===== src/rtl/betting_round_controller.sv =====
// betting_round_controller: runs one betting round and drives money manager commands; optional ACTION_TIMEOUT_EN adds an idle auto-action
module betting_round_controller #(
    parameter int MIN_RAISE      = 200,
    parameter int TIMEOUT_CYCLES = 50000000
) (
    input  logic        clock,
    input  logic        reset,
    input  logic        start_round,
    input  logic        first_pbet,
    input  logic        action_valid,
    input  logic [1:0]  action,
    input  logic [14:0] raise_amt,
    input  logic [14:0] money_player,
    input  logic [14:0] money_negreanu,
    input  logic [14:0] bet_player,
    input  logic [14:0] bet_negreanu,
    output logic        add_bet,
    output logic        pbet,
    output logic [14:0] value,
    output logic        add_pot,
    output logic        split_pot,
    output logic [1:0]  winID,
    output logic        turn_pbet,
    output logic        await_action,
    output logic        round_done,
    output logic        folded,
    output logic        all_in
);
    typedef enum logic [2:0] {IDLE, WAIT_ACT, ISSUE, SETTLE, EVAL, COLLECT, FOLDWIN, DONE} state_t;
    localparam logic [14:0] MIN_R = 15'(MIN_RAISE);
    state_t state_q, state_d;
    logic        turn_q, turn_d, folded_q, folded_d, all_in_q, all_in_d;
    logic [1:0]  acts_q, acts_d, acts_inc, act_eff;
    logic [14:0] value_q, value_d, own_bet, opp_bet, own_money, opp_money, to_call, inc, calc;
    logic [15:0] raise_sum;
    logic        act_go, over, collect;
    assign own_bet   = turn_q ? bet_player : bet_negreanu;
    assign opp_bet   = turn_q ? bet_negreanu : bet_player;
    assign own_money = turn_q ? money_player : money_negreanu;
    assign opp_money = turn_q ? money_negreanu : money_player;
    assign to_call   = opp_bet > own_bet ? opp_bet - own_bet : 15'd0;
    assign inc       = raise_amt > MIN_R ? raise_amt : MIN_R;
    assign raise_sum = {1'b0, to_call} + {1'b0, inc};
    assign calc      = act_eff == 2'd1 ? (to_call < own_money ? to_call : own_money) :
                       act_eff == 2'd2 ? (raise_sum > {1'b0, own_money} ? own_money : raise_sum[14:0]) :
                       own_money;
    assign over      = calc != 15'd0 && ({1'b0, own_bet} + {1'b0, calc}) > {1'b0, opp_bet};
    assign acts_inc  = acts_q == 2'd3 ? 2'd3 : acts_q + 2'd1;
    assign collect   = (bet_player == bet_negreanu && acts_q >= 2'd2) ||
                       (bet_player == bet_negreanu && (money_player == 15'd0 || money_negreanu == 15'd0)) ||
                       (own_bet < opp_bet && own_money == 15'd0) ||
                       (opp_money == 15'd0 && own_bet >= opp_bet);
`ifdef ACTION_TIMEOUT_EN
    logic [25:0] cnt_q, cnt_d;
    logic        tmo;
    assign tmo     = state_q == WAIT_ACT && cnt_q == 26'(TIMEOUT_CYCLES - 1) && !action_valid;
    assign act_go  = action_valid | tmo;
    assign act_eff = action_valid ? action : (to_call == 15'd0 ? 2'd1 : 2'd0);
    // idle counter runs only while waiting, so it is zero on every entry to WAIT_ACT
    always_comb begin
        cnt_d = state_q == WAIT_ACT ? cnt_q + 26'd1 : 26'd0;
    end
    // idle counter register
    always_ff @(posedge clock) begin
        if (reset) cnt_q <= 26'd0;
        else       cnt_q <= cnt_d;
    end
`else
    logic unused_timeout;
    assign unused_timeout = ^TIMEOUT_CYCLES;
    assign act_go  = action_valid;
    assign act_eff = action;
`endif
    // next-state and round bookkeeping
    always_comb begin
        state_d  = state_q;
        turn_d   = turn_q;
        acts_d   = acts_q;
        folded_d = folded_q;
        all_in_d = all_in_q;
        value_d  = value_q;
        case (state_q)
            IDLE: if (start_round) begin
                state_d  = WAIT_ACT;
                turn_d   = first_pbet;
                acts_d   = 2'd0;
                folded_d = 1'b0;
                all_in_d = 1'b0;
            end
            WAIT_ACT: if (act_go) begin
                if (act_eff == 2'd0) state_d = FOLDWIN;
                else begin
                    value_d = calc;
                    acts_d  = over ? 2'd1 : acts_inc;
                    state_d = calc == 15'd0 ? EVAL : ISSUE;
                end
            end
            ISSUE:   state_d = SETTLE;
            SETTLE:  state_d = EVAL;
            EVAL: begin
                state_d = collect ? COLLECT : WAIT_ACT;
                turn_d  = collect ? turn_q : ~turn_q;
            end
            COLLECT: begin
                all_in_d = money_player == 15'd0 || money_negreanu == 15'd0;
                state_d  = DONE;
            end
            FOLDWIN: begin
                folded_d = 1'b1;
                state_d  = DONE;
            end
            DONE:    state_d = IDLE;
            default: state_d = IDLE;
        endcase
    end
    // state and bookkeeping registers
    always_ff @(posedge clock) begin
        if (reset) begin
            state_q  <= IDLE;
            turn_q   <= 1'b0;
            acts_q   <= 2'd0;
            folded_q <= 1'b0;
            all_in_q <= 1'b0;
            value_q  <= 15'd0;
        end else begin
            state_q  <= state_d;
            turn_q   <= turn_d;
            acts_q   <= acts_d;
            folded_q <= folded_d;
            all_in_q <= all_in_d;
            value_q  <= value_d;
        end
    end
    assign add_bet      = state_q == ISSUE;
    assign pbet         = add_bet & turn_q;
    assign value        = value_q;
    assign add_pot      = state_q == COLLECT;
    assign split_pot    = state_q == FOLDWIN;
    assign winID        = split_pot ? (turn_q ? 2'd1 : 2'd2) : 2'd0;
    assign turn_pbet    = turn_q;
    assign await_action = state_q == WAIT_ACT;
    assign round_done   = state_q == DONE;
    assign folded       = folded_q;
    assign all_in       = all_in_q;
endmodule


===== config.mk =====
export PLATFORM = asap7
export DESIGN_NAME = betting_round_controller
export DESIGN_NICKNAME = d
export VERILOG_FILES = /design/src/rtl/betting_round_controller.sv
export SDC_FILE = /design/constraint.sdc
export NUM_CORES = 1
export LEC_CHECK = 0
export ABC_AREA = 0
export BUFFER_PORTS_ARGS = -buffer_cell BUFx2_ASAP7_75t_R
export CORE_AREA = 1.2 1.2 23 23.2
export CORNER = WC
export CTS_CLUSTER_SIZE = 25
export DETAILED_ROUTE_END_ITERATION = 10
export DIE_AREA = 0 0 24.2 24.4
export PLACE_DENSITY = 0.57
export SYNTH_ARGS = -nofsm -noshare
export SYNTH_HDL_FRONTEND = slang
export SYNTH_SLANG_ARGS = --single-unit

===== constraint.sdc =====
# times in ps, capacitances in fF
create_clock -name clock -period 5350 [get_ports clock]
set_clock_uncertainty 15 [all_clocks]
set_input_delay 267.5 -clock clock [delete_from_list [all_inputs] [get_ports clock]]
set_output_delay 267.5 -clock clock [all_outputs]
set_load 1 [all_outputs]

==> results of run 1 <==
-- worst max-delay path, delay by kind of cell (launching register included) --
kind | cells | cell delay (ps)
compound gates | 17 | 1079
fa+ha+maj | 2 | 118
buf+inv | 3 | 171
flops | 1 | 151
simple gates | 12 | 716
-- through the flow --
stage / area (µm²) / instances
global route: 144 / 1441
floorplan: 136 / 1244
detailed placement: 143 / 1437
global placement: 143 / 1437
CTS: 144 / 1441
finish: 144 / 1441
-- synthesized netlist by cell type (23+ instances only) --
master and n:
AND2x2_ASAP7_75t_R 107, AND3x1_ASAP7_75t_R 59, AND4x1_ASAP7_75t_R 25, AO21x1_ASAP7_75t_R 111
AOI21x1_ASAP7_75t_R 37, BUFx2_ASAP7_75t_R 67, DFFHQNx1_ASAP7_75t_R 23, INVx1_ASAP7_75t_R 94
MAJx2_ASAP7_75t_R 28, NAND2x1_ASAP7_75t_R 94, NOR2x1_ASAP7_75t_R 45, OA211x2_ASAP7_75t_R 41
OA21x2_ASAP7_75t_R 55, OAI21x1_ASAP7_75t_R 24, OR2x2_ASAP7_75t_R 37, OR3x1_ASAP7_75t_R 61
OR4x1_ASAP7_75t_R 46, XNOR2x2_ASAP7_75t_R 61, XOR2x2_ASAP7_75t_R 25
-- final timing paths --
check / depth (start not counted) / slack [ps] / end
max: 34 / 3052 / acts_q[0]
min: 1 / 74 / value[5]
max reg2reg: 34 / 3052 / acts_q[0]
min reg2reg: 1 / 74 / value[5]
-- power groups by stage --
stage | Sequential (W) | Combinational [W] | Clock, W
6_report | 0.00000485 | 0.0000660 | 0.00000344
5_1_grt | 0.00000488 | 0.0000686 | 0.00000363
2_1_floorplan | 0.00000477 | 0.0000583 | 0
3_3_place_gp | 0.00000499 | 0.0000651 | 0
3_5_place_dp | 0.00000499 | 0.0000654 | 0
4_1_cts | 0.00000486 | 0.0000656 | 0.00000348
-- per-layer routing --
metal / part of all wire (%) / GRT usage [%] / vias to the layer above / wire length [µm]
M7: 0 / 0 / - / 0
M6: 0 / 0 / 0 / 0
M5: 3.0 / 1.54 / 0 / 123
M4: 10 / 1.79 / 82 / 417
M3: 45 / 14.9 / 759 / 1820
M2: 42 / 19.9 / 6755 / 1680
M1: - / - / 4659 / -
-- flip-flops by register name, indices dropped and copies added (netlist names) --
signal,cells
value,15
state_q,3
acts_q,2
all_in,1
folded,1
turn_pbet,1
-- area by class of cell --
type / instances / area, µm² / area share (%)
Sequential cell: 23 / 6.74 / 4.68
Multi-Input combinational cell: 1047 / 119 / 82.9
Tap cell: 160 / 4.67 / 3.24
Inverter: 95 / 4.20 / 2.92
Clock buffer: 4 / 0.729 / 0.507
Timing Repair Buffer: 112 / 8.22 / 5.71
-- cells by family after synthesis --
family | Yosys count | synth area share, %
flops | 23 | 4.91
compound gates | 403 | 37.7
fa+ha+maj | 30 | 2.99
buf+inv | 174 | 7.66
simple gates | 528 | 36.6
xor+xnor | 86 | 10.1
==> insert_results.sql, run 1 <==
INSERT INTO impl_metrics (metric_group, metric, value, unit) VALUES
('global_routing', 'grt_overflow_total', '0', ''),
('status', 'status', 'completed', ''),
('flow_run', 'cap_viol_max_count', '0', ''),
('worst_setup_path', 'critPathLaunch', 'turn_pbet', ''),
('timing', 'totalNegativeSetupSlack', '0', 'ps'),
('power', 'power_frac_clock', '4.6', '%'),
('global_routing', 'grt_pass1_wl', '5.98', 'mm'),
('timing', 'rsz0062_at_grt', 'false', ''),
('worst_hold_path', 'hold_path.class', 'reg -> reg', ''),
('floorplan', 'die_height', '24.4', 'µm'),
('routing', 'num_vias', '12255', ''),
('cells_and_area', 'n_fill_cell', '2268', ''),
('cts', 'clock_latency_on_the_worst_skew_pair', '65', 'ps'),
('worst_setup_path', 'critical_path.max_stage_delay', '151', 'ps'),
('global_routing', 'grt_pass1_vias', '10598', ''),
('logic_synthesis', 'ys_async_sr_fraction', '0', '%'),
('cells_and_area', 'layout_common_cells', '111 x AO21x1_ASAP7_75t_R, 110 x BUFx2_ASAP7_75t_R, 107 x AND2x2_ASAP7_75t_R', ''),
('routing', 'routed_via_density', '8.50', ''),
('placed_design', 'dp_hpwl', '3.45', 'mm'),
('placed_design', 'number_of_input_and_output_port_buffers_inserted', '107', ''),
('timing', 'clock.fmax', '0.435', 'GHz'),
('logic_synthesis', 'synthesis.yosys.warnings', '1', ''),
('power', 'power.sequential.fraction', '6.5', '%'),
('global_routing', 'grt_max_degree', '71', ''),
('power', 'power_report.internal_total', '0.0000374', 'W'),
('timing', 'fin_hold_ws', '73.5', 'ps'),
('worst_setup_path', 'required', '5381', 'ps'),
('cts', 'cts.htree.levels', '1', ''),
('floorplan', 'io_pins', '108', ''),
('routing', 'post_drt_wl_per_cell', '2.81', 'µm'),
('cts', 'cts.sinks', '23', ''),
('logic_synthesis', 'synthesis.instances', '1244', ''),
('worst_setup_path', 'worst_flop_to_flop_path_startpoint', 'turn_pbet', ''),
('cts', 'postCtsHoldBufs', '0', ''),
('logic_synthesis', 'syn-cell-area', '136', 'µm²'),
('cells_and_area', 'final_net_count', '1366', ''),
('cts', 'worst_setup_hold_path_clk_slew', '24', 'ps'),
('timing', 'final_min_period_over_clock_period', '42.9', '%'),
('logic_synthesis', 'seq_area_frac_synth', '4.91', '%'),
('timing', 'setup-violations-final', '0', ''),
('cts', 'cts_root_buffer', 'BUFx8_ASAP7_75t_R', ''),
('logic_synthesis', 'netlist.top_cell.by_area', 'XNOR2x2_ASAP7_75t_R', ''),
('cts', 'cts_tree', 'done', ''),
('cells_and_area', 'area.growth.synth_to_final', '5.42', '%'),
('cts', 'postCtsSetupRepairBufs', '0', ''),
('logic_synthesis', 'synthesis.nets', '1328', ''),
('worst_setup_path', 'critical_path_launch_point_type', 'flop', ''),
('routing', 'drt-pass1-iter-count', '4', ''),
('routing', 'route.final.wire_length', '4.04', 'mm'),
('power', 'power_switching_share', '47.7', '%'),
('floorplan', 'placementRows', '80', ''),
('placed_design', 'placement.setup.worst_slack', '3028', 'ps'),
('power', 'net_switching_power_of_the_design', '0.0000354', 'W'),
('timing', 'maxSlewHeadroom', '40.5', '%'),
('logic_synthesis', 'ys_dominant_reg_cell', 'DFFHQNx1_ASAP7_75t_R', ''),
('routing', 'drt_iter0_markers', '296', ''),
('cts', 'cts_buffers', '3', ''),
('worst_setup_path', 'critical-path-slowest-cell', 'DFFHQNx3_ASAP7_75t_R', ''),
('timing', 'report.final.hold_viol_count', '0', ''),
('floorplan', 'die_area', '590', 'µm²'),
('cells_and_area', 'post_route_cells_drive_above_1_share', '42.4', '%'),
('cells_and_area', 'antenna_cells', '0', ''),
('timing', 'finalCriticalPeriod', '2298', 'ps'),
('routing', 'remaining_drc_errors', '0', ''),
('timing', 'maxSlewViolCount', '0', ''),
('cells_and_area', 'utilization', '30.7', '%'),
('routing', 'antenna_left', '0', ''),
('timing', 'postLayoutSetupSlackWorst', '3052', 'ps'),
('cts', 'clock_path_buffers', '2', ''),
('logic_synthesis', 'syn_avg_cell_area', '0.110', 'µm²'),
('logic_synthesis', 'post_synth_main_area_contributors', 'XNOR2x2_ASAP7_75t_R 7.2%, AO21x1_ASAP7_75t_R 7.1%, AND2x2_ASAP7_75t_R 6.9%, NAND2x1_ASAP7_75t_R 6.0%, DFFHQNx1_ASAP7_75t_R 4.9%', '');
Note: power is estimated with default switching activity, not from simulation.
==> inputs of run 2 (changes only) <==
Settings changed: ABC_AREA 0 to 1, CORE_AREA 1.2 1.2 23 23.2 to 1.2 1.2 23.6 23.8, DIE_AREA 0 0 24.2 24.4 to 0 0 24.8 25, PLACE_DENSITY 0.57 to 0.58.
Clock period 5350 ps to 1858 ps, I/O delays scaled along.
==> insert_results.sql, run 2 <==
INSERT INTO impl_metrics (metric_group, metric, value, unit) VALUES
('floorplan', 'placementRows', '83', ''),
('cts', 'cts_repair_resize_count', '0', ''),
('worst_setup_path', 'critical_path_launch_point_type', 'flop', ''),
('global_routing', 'grt_overflow_total', '0', ''),
('cts', 'cts.htree.levels', '1', ''),
('cells_and_area', 'layout_common_cells', '262 x NAND2x1_ASAP7_75t_R, 251 x INVx1_ASAP7_75t_R, 173 x AOI21x1_ASAP7_75t_R', ''),
('cells_and_area', 'antenna_cells', '0', ''),
('power', 'power.sequential.fraction', '4.8', '%'),
('worst_setup_path', 'crit_family', 'simple AND/OR/NAND/NOR gates', ''),
('worst_setup_path', 'critical_path.endpoint_type', 'flop', ''),
('routing', 'antenna_left', '0', ''),
('floorplan', 'initial_core_utilization', '28.6', '%'),
('placed_design', 'gp_congestion', '0.595', ''),
('worst_setup_path', 'critical_path_arrival', '1801', 'ps'),
('logic_synthesis', 'register_bit_count_reported_by_yosys', '23', ''),
('timing', 'totalNegativeSetupSlack', '0', 'ps'),
('routing', 'route.final.wire_length', '3.89', 'mm'),
('floorplan', 'die_area', '620', 'µm²'),
('timing', 'rsz0062_at_grt', 'false', ''),
('placed_design', 'number_of_input_and_output_port_buffers_inserted', '107', ''),
('cells_and_area', 'post_route_cells_drive_above_1_share', '24.3', '%'),
('timing', 'report.final.hold_viol_count', '0', ''),
('routing', 'routed_via_density', '7.08', ''),
('logic_synthesis', 'netlist.top_cell.by_area', 'NAND2x1_ASAP7_75t_R', ''),
('global_routing', 'grt_pass1_wl', '5.86', 'mm'),
('global_routing', 'track_usage', '7.46', '%'),
('global_routing', 'grt_pass1_vias', '10662', ''),
('cells_and_area', 'n_fill_cell', '2477', ''),
('timing', 'maxSlewHeadroom', '19.4', '%'),
('worst_setup_path', 'crit_path_max_fanout', '34', ''),
('cts', 'worst_setup_hold_path_clk_slew', '27', 'ps'),
('routing', 'remaining_drc_errors', '0', ''),
('logic_synthesis', 'post-synth-top-count-cell', 'NAND2x1_ASAP7_75t_R', ''),
('timing', 'worst_pin_slew', '258', 'ps'),
('cts', 'clock_latency_on_the_worst_skew_pair', '66', 'ps'),
('worst_setup_path', 'crit_type', 'reg -> reg', ''),
('cts', 'cts.sinks', '23', ''),
('routing', 'post_drt_wl_per_cell', '2.33', 'µm'),
('floorplan', 'floorplan.core_area', '501', 'µm²'),
('cells_and_area', 'final_common_cell', 'NAND2x1_ASAP7_75t_R', ''),
('routing', 'drt_iter0_markers', '119', ''),
('cts', 'postCtsHoldBufs', '0', ''),
('logic_synthesis', 'syn-cell-area', '143', 'µm²'),
('logic_synthesis', 'syn_avg_cell_area', '0.101', 'µm²'),
('timing', 'finalCriticalPeriod', '1773', 'ps'),
('worst_hold_path', 'hold_path.class', 'in -> reg', ''),
('logic_synthesis', 'synth_compound_gate_area_share', '34.5', '%'),
('power', 'power_per_cell_area', '1970', 'nW/µm²'),
('logic_synthesis', 'synth.distinct_cells', '38', ''),
('logic_synthesis', 'dominant_combinational_cell_family_by_area_after_synthesis', 'simple AND/OR/NAND/NOR gates', ''),
('logic_synthesis', 'synthesis.yosys.warnings', '1', ''),
('cells_and_area', 'area.growth.synth_to_final', '6.80', '%'),
('placed_design', 'dp_hpwl', '3.52', 'mm'),
('power', 'net_switching_power_of_the_design', '0.000182', 'W'),
('worst_setup_path', 'critical-path-slowest-cell', 'DFFHQNx3_ASAP7_75t_R', ''),
('logic_synthesis', 'ys_dominant_reg_cell', 'DFFHQNx1_ASAP7_75t_R', ''),
('power', 'power.combinational.fraction', '91.9', '%'),
('logic_synthesis', 'post_synthesis_xor_xnor_area_fraction', '7.71', '%'),
('logic_synthesis', 'synthesis.nets', '1502', ''),
('logic_synthesis', 'post_synth_main_area_contributors', 'NAND2x1_ASAP7_75t_R 16%, AOI21x1_ASAP7_75t_R 14%, OAI21x1_ASAP7_75t_R 13%, NOR2x1_ASAP7_75t_R 7.9%, INVx1_ASAP7_75t_R 7.7%', ''),
('timing', 'fin_hold_ws', '50.9', 'ps'),
('logic_synthesis', 'synth.top_cell.area_share', '16.0', '%'),
('worst_setup_path', 'required', '1886', 'ps'),
('cts', 'clock_path_buffers', '2', ''),
('flow_run', 'cap_viol_max_count', '0', ''),
('timing', 'clock.fmax', '0.564', 'GHz'),
('timing', 'maxSlewViolCount', '0', ''),
('cts', 'cts_buffers', '3', ''),
('power', 'power_switching_share', '60.3', '%'),
('timing', 'setup-violations-final', '0', ''),
('cells_and_area', 'flip_flop_count_of_the_largest_register_all_copies_and_words_added', '15', ''),
('cells_and_area', 'final_net_count', '1589', ''),
('power', 'power_frac_clock', '3.3', '%'),
('power', 'power_report.internal_total', '0.000118', 'W'),
('floorplan', 'io_pins', '108', ''),
('worst_setup_path', 'critical_path.max_stage_delay', '137', 'ps'),
('global_routing', 'grt_max_degree', '35', ''),
('power', 'power.static_leakage', '1510', 'nW'),
('floorplan', 'die_width', '24.8', 'µm'),
('cts', 'cts_root_buffer', 'BUFx8_ASAP7_75t_R', ''),
('logic_synthesis', 'ys_top_cells_by_count', '262 x NAND2x1_ASAP7_75t_R, 251 x INVx1_ASAP7_75t_R, 173 x AOI21x1_ASAP7_75t_R, 158 x OAI21x1_ASAP7_75t_R, 129 x NOR2x1_ASAP7_75t_R', ''),
('cts', 'cts_tree', 'done', ''),
('status', 'status', 'completed', ''),
('routing', 'drt-pass1-iter-count', '4', ''),
('logic_synthesis', 'synthesis.instances', '1418', ''),
('logic_synthesis', 'synthAdderAreaFrac', '1.02', '%'),
('floorplan', 'die_height', '25', 'µm'),
('cells_and_area', 'storage_cell_area', '6.74', 'µm²'),
('cts', 'postCtsSetupRepairBufs', '0', ''),
('timing', 'final_min_period_over_clock_period', '95.4', '%'),
('cells_and_area', 'multiInputGateArea', '120', 'µm²'),
('logic_synthesis', 'ys_async_sr_fraction', '0', '%'),
('worst_setup_path', 'path_buf_inv', '8', ''),
('power', 'vdd_drop_max', '525', 'µV'),
('logic_synthesis', 'synthSimpleGateAreaFrac', '40.5', '%'),
('logic_synthesis', 'seq_area_frac_synth', '4.68', '%'),
('routing', 'num_vias', '11817', '');
-- run 2: cell count changes after synthesis, moves of 33 or more --
cell,change
XNOR2x2_ASAP7_75t_R,-50
OAI21x1_ASAP7_75t_R,+134
INVx1_ASAP7_75t_R,+157
AO21x1_ASAP7_75t_R,-80
OR4x1_ASAP7_75t_R,-40
AND2x2_ASAP7_75t_R,-58
OR3x1_ASAP7_75t_R,-55
XOR2x2_ASAP7_75t_R,+33
NAND2x1_ASAP7_75t_R,+168
BUFx2_ASAP7_75t_R,-44
NOR2x1_ASAP7_75t_R,+84
AOI21x1_ASAP7_75t_R,+136
AND3x1_ASAP7_75t_R,-43
-- run 2: cells by family (layout without fill, tap and decap cells) --
logic type	count (synthesis)	count (layout)
AOI/OAI and AO/OA	434	434
xor gates and xnor gates	69	69
adders and majority gates	10	10
buffers and inverters	301	387
DFF	23	23
and+or+nand+nor	581	581
-- run 2: per-layer routing --
metal / global-route usage, % / up-vias / share of wire, % / routed length (µm)
M7: 0 / - / 0 / 0
M6: 0 / 2 / 0 / 0
M5: 1.24 / 2 / 2.4 / 95
M4: 2.14 / 48 / 11 / 422
M3: 14.0 / 578 / 44 / 1720
M2: 18.8 / 6475 / 42 / 1650
M1: - / 4712 / - / -
-- run 2: power by group through the flow --
stage	combinational [W]	clock, W	sequential (W)
4_1_cts	0.000276	0.0000100	0.0000143
2_1_floorplan	0.000246	0	0.0000144
3_5_place_dp	0.000276	0	0.0000147
3_3_place_gp	0.000274	0	0.0000147
6_report	0.000277	0.0000100	0.0000143
5_1_grt	0.000290	0.0000104	0.0000144
-- run 2: layout make-up --
type,count,area share (%)
Tap cell,166,3.16
Sequential cell,23,4.40
Clock buffer,4,0.476
Timing Repair Buffer,123,6.06
Inverter,260,7.54
Multi-Input combinational cell,1094,78.4
-- run 2: path summary, 6_finish.rpt --
path / start / to / slack, ps / cells past startpoint
worst max-delay path: turn_pbet / acts_q[0] / 85 / 44
worst min-delay path: reset / state_q[1] / 51 / 2
worst max register to register: turn_pbet / acts_q[0] / 85 / 44
worst min register to register: value[12] / value[12] / 84 / 2
-- run 2: through the flow --
step                setup WS [ps]  power [W]  instance area, µm²  util (%)  instances
CTS                          36.8   0.000301                 153      30.5       1670
global placement             54.8   0.000288                 152      30.4       1666
detailed placement           42.5   0.000290                 152      30.4       1666
floorplan                     180   0.000261                 143         -       1418
global route                 4.11   0.000315                 153      30.6       1670
finish                       85.2   0.000301                 153      30.6       1670
==> inputs of run 3 (changes only) <==
Settings changed: BUFFER_PORTS_ARGS -buffer_cell BUFx2_ASAP7_75t_R to unset, DONT_BUFFER_PORTS set to 1, PLACE_DENSITY 0.58 to 0.56.
Clock period 1858 ps to 1490 ps, I/O delays scaled along.
==> insert_results.sql, run 3 (synthesized netlist as in run 2, its figures left out) <==
INSERT INTO impl_metrics (metric_group, metric, value, unit) VALUES
('timing', 'report.final.hold_viol_count', '0', ''),
('power', 'power_switching_share', '53.6', '%'),
('status', 'status', 'complete, but fails checks', ''),
('worst_setup_path', 'critical_path.endpoint_type', 'flop', ''),
('global_routing', 'grt_overflow_total', '0', ''),
('flow_run', 'cap_viol_max_count', '0', ''),
('power', 'power.sequential.fraction', '3.9', '%'),
('worst_setup_path', 'critical_path.max_stage_delay', '137', 'ps'),
('cells_and_area', 'post_route_cells_drive_above_1_share', '36.9', '%'),
('cts', 'clock_latency_on_the_worst_skew_pair', '67', 'ps'),
('timing', 'final_min_period_over_clock_period', '104', '%'),
('global_routing', 'track_usage', '7.91', '%'),
('routing', 'drt-pass1-iter-count', '4', ''),
('cells_and_area', 'n_fill_cell', '2527', ''),
('worst_setup_path', 'crit_type', 'reg -> reg', ''),
('status', 'violations_in_the_final_reports', 'setup timing', ''),
('power', 'power.combinational.fraction', '93.8', '%'),
('cts', 'cts_tree', 'done', ''),
('cells_and_area', 'utilization', '35.2', '%'),
('floorplan', 'floorplan.core_area', '501', 'µm²'),
('worst_setup_path', 'cp_common_cell', 'AOI21x1_ASAP7_75t_R', ''),
('timing', 'maxSlewViolCount', '0', ''),
('cells_and_area', 'flip_flop_count_of_the_largest_register_all_copies_and_words_added', '15', ''),
('floorplan', 'initial_core_utilization', '28.6', '%'),
('cells_and_area', 'final_common_cell', 'BUFx2_ASAP7_75t_R', ''),
('worst_setup_path', 'worst_flop_to_flop_path_startpoint', 'turn_pbet', ''),
('cts', 'cts.htree.levels', '1', ''),
('routing', 'drt_iter0_markers', '113', ''),
('worst_setup_path', 'critical-path-slowest-cell', 'DFFHQNx3_ASAP7_75t_R', ''),
('floorplan', 'io_pins', '108', ''),
('worst_setup_path', 'required', '1520', 'ps'),
('power', 'power_frac_clock', '2.4', '%'),
('routing', 'route.final.wire_length', '4.10', 'mm'),
('power', 'power_per_cell_area', '2610', 'nW/µm²'),
('floorplan', 'placementRows', '83', ''),
('timing', 'worst_pin_slew', '219', 'ps'),
('timing', 'setup-violations-final', '2', ''),
('worst_setup_path', 'critical_path_arrival', '1579', 'ps'),
('cts', 'worst_setup_hold_path_clk_slew', '29', 'ps'),
('timing', 'fin_hold_ws', '3.31', 'ps'),
('placed_design', 'dp_hpwl', '3.75', 'mm'),
('floorplan', 'die_height', '25', 'µm'),
('global_routing', 'grt_pass1_vias', '11594', ''),
('cts', 'cts_root_buffer', 'BUFx8_ASAP7_75t_R', ''),
('worst_setup_path', 'critPathCapture', 'acts_q[0]', ''),
('cells_and_area', 'final_net_count', '1851', ''),
('cts', 'cts.sinks', '23', ''),
('power', 'power.static_leakage', '1910', 'nW'),
('worst_setup_path', 'critPathLaunch', 'turn_pbet', ''),
('floorplan', 'die_area', '620', 'µm²'),
('power', 'power_report.internal_total', '0.000212', 'W'),
('cts', 'clock_path_buffers', '2', ''),
('timing', 'finalCriticalPeriod', '1549', 'ps'),
('placed_design', 'gp_congestion', '0.581', ''),
('routing', 'post_drt_wl_per_cell', '2.12', 'µm'),
('cells_and_area', 'antenna_cells', '0', ''),
('timing', 'totalNegativeSetupSlack', '-107', 'ps'),
('routing', 'antenna_left', '0', ''),
('placed_design', 'number_of_input_and_output_port_buffers_inserted', '0', ''),
('floorplan', 'die_width', '24.8', 'µm'),
('power', 'vdd_drop_max', '753', 'µV'),
('worst_setup_path', 'critical_path.reg2reg.endpoint', 'acts_q[0]', ''),
('worst_setup_path', 'critical_path_launch_point_type', 'flop', ''),
('worst_setup_path', 'reg2reg_slack', '-59', 'ps'),
('cells_and_area', 'storage_cell_area', '6.74', 'µm²'),
('timing', 'rsz0062_at_grt', 'true', ''),
('worst_setup_path', 'timing.reg2reg.worst_path_depth', '47', ''),
('cells_and_area', 'layout_common_cells', '297 x BUFx2_ASAP7_75t_R, 253 x NAND2x1_ASAP7_75t_R, 243 x INVx1_ASAP7_75t_R', ''),
('routing', 'remaining_drc_errors', '0', ''),
('power', 'net_switching_power_of_the_design', '0.000247', 'W'),
('worst_hold_path', 'hold_path.class', 'in -> reg', ''),
('cells_and_area', 'multiInputGateArea', '121', 'µm²'),
('routing', 'num_vias', '12765', ''),
('cts', 'cts_buffers', '3', ''),
('global_routing', 'grt_max_degree', '33', ''),
('cells_and_area', 'area.growth.synth_to_final', '22.8', '%'),
('timing', 'postLayoutSetupSlackWorst', '-58.8', 'ps'),
('timing', 'clock.fmax', '0.646', 'GHz'),
('global_routing', 'grt_pass1_wl', '6.22', 'mm'),
('timing', 'maxSlewHeadroom', '31.5', '%'),
('routing', 'routed_via_density', '6.61', ''),
('worst_setup_path', 'crit_path_max_fanout', '8', '');
-- run 3: changes by cell type in the layout (fill, tap and decap cells not counted), sizes merged --
cell,change
BUF,+262
-- run 3: repair_timing --
action / CTS / global route
pin swaps: 74 / 36
cloned: 2 / 0
hold endpoints to repair: 6 / 0
hold buffers: 3 / 0
setup endpoints to repair: 2 / 2
setup buffers: 30 / 17
gates resized for setup: 39 / 7
-- run 3: worst min-delay path by stage --
stage / from / end / slack, ps / cells after the start
2_1_floorplan: value[10] / value[10] / 80 / 2
4_1_cts: reset / state_q[2] / 1 / 2
6_report: reset / value[3] / 3 / 2
3_5_place_dp: reset / state_q[1] / 53 / 1
3_3_place_gp: reset / state_q[1] / 52 / 1
5_1_grt: reset / value[3] / 3 / 2
-- run 3: power groups by stage --
stage	Clock, W	Sequential, W	Combinational [W]
5_1_grt	0.0000115	0.0000180	0.000452
3_3_place_gp	0	0.0000182	0.000408
2_1_floorplan	0	0.0000179	0.000307
4_1_cts	0.0000110	0.0000179	0.000426
3_5_place_dp	0	0.0000182	0.000411
6_report	0.0000109	0.0000179	0.000432
-- run 3: layer usage --
layer	GRT usage (%)	vias to the layer above	wire (µm)
M6	0	0	0
M3	15.3	632	1870
M2	19.4	6843	1660
M5	0.981	0	87
M1	-	5237	-
M7	0	-	0
M4	2.61	53	484
-- run 3: through the flow --
step / instance area [µm²] / power, W / setup slack [ps] / std cells
after floorplan: 144 / 0.000325 / -180 / 1418
after global placement: 169 / 0.000426 / -88.3 / 1876
after detailed placement: 169 / 0.000429 / -103 / 1876
after CTS: 174 / 0.000455 / -61.2 / 1915
after global routing: 176 / 0.000481 / -122 / 1932
final: 176 / 0.000460 / -58.8 / 1932
-- run 3: final cells by class --
class	instances	area share, %
clock buffer	4	0.339
inverter	260	6.61
multi-input combinational	1094	68.7
sequential	23	3.82
tap	166	2.75
timing repair buffer	385	17.8
-- run 3: critical path: cells and delay by family, from the launching register on --
family	cells	cell delay [ps]
compound gates	18	507
simple gates	16	409
buf+inv	11	334
flops	1	137
xor+xnor	2	113
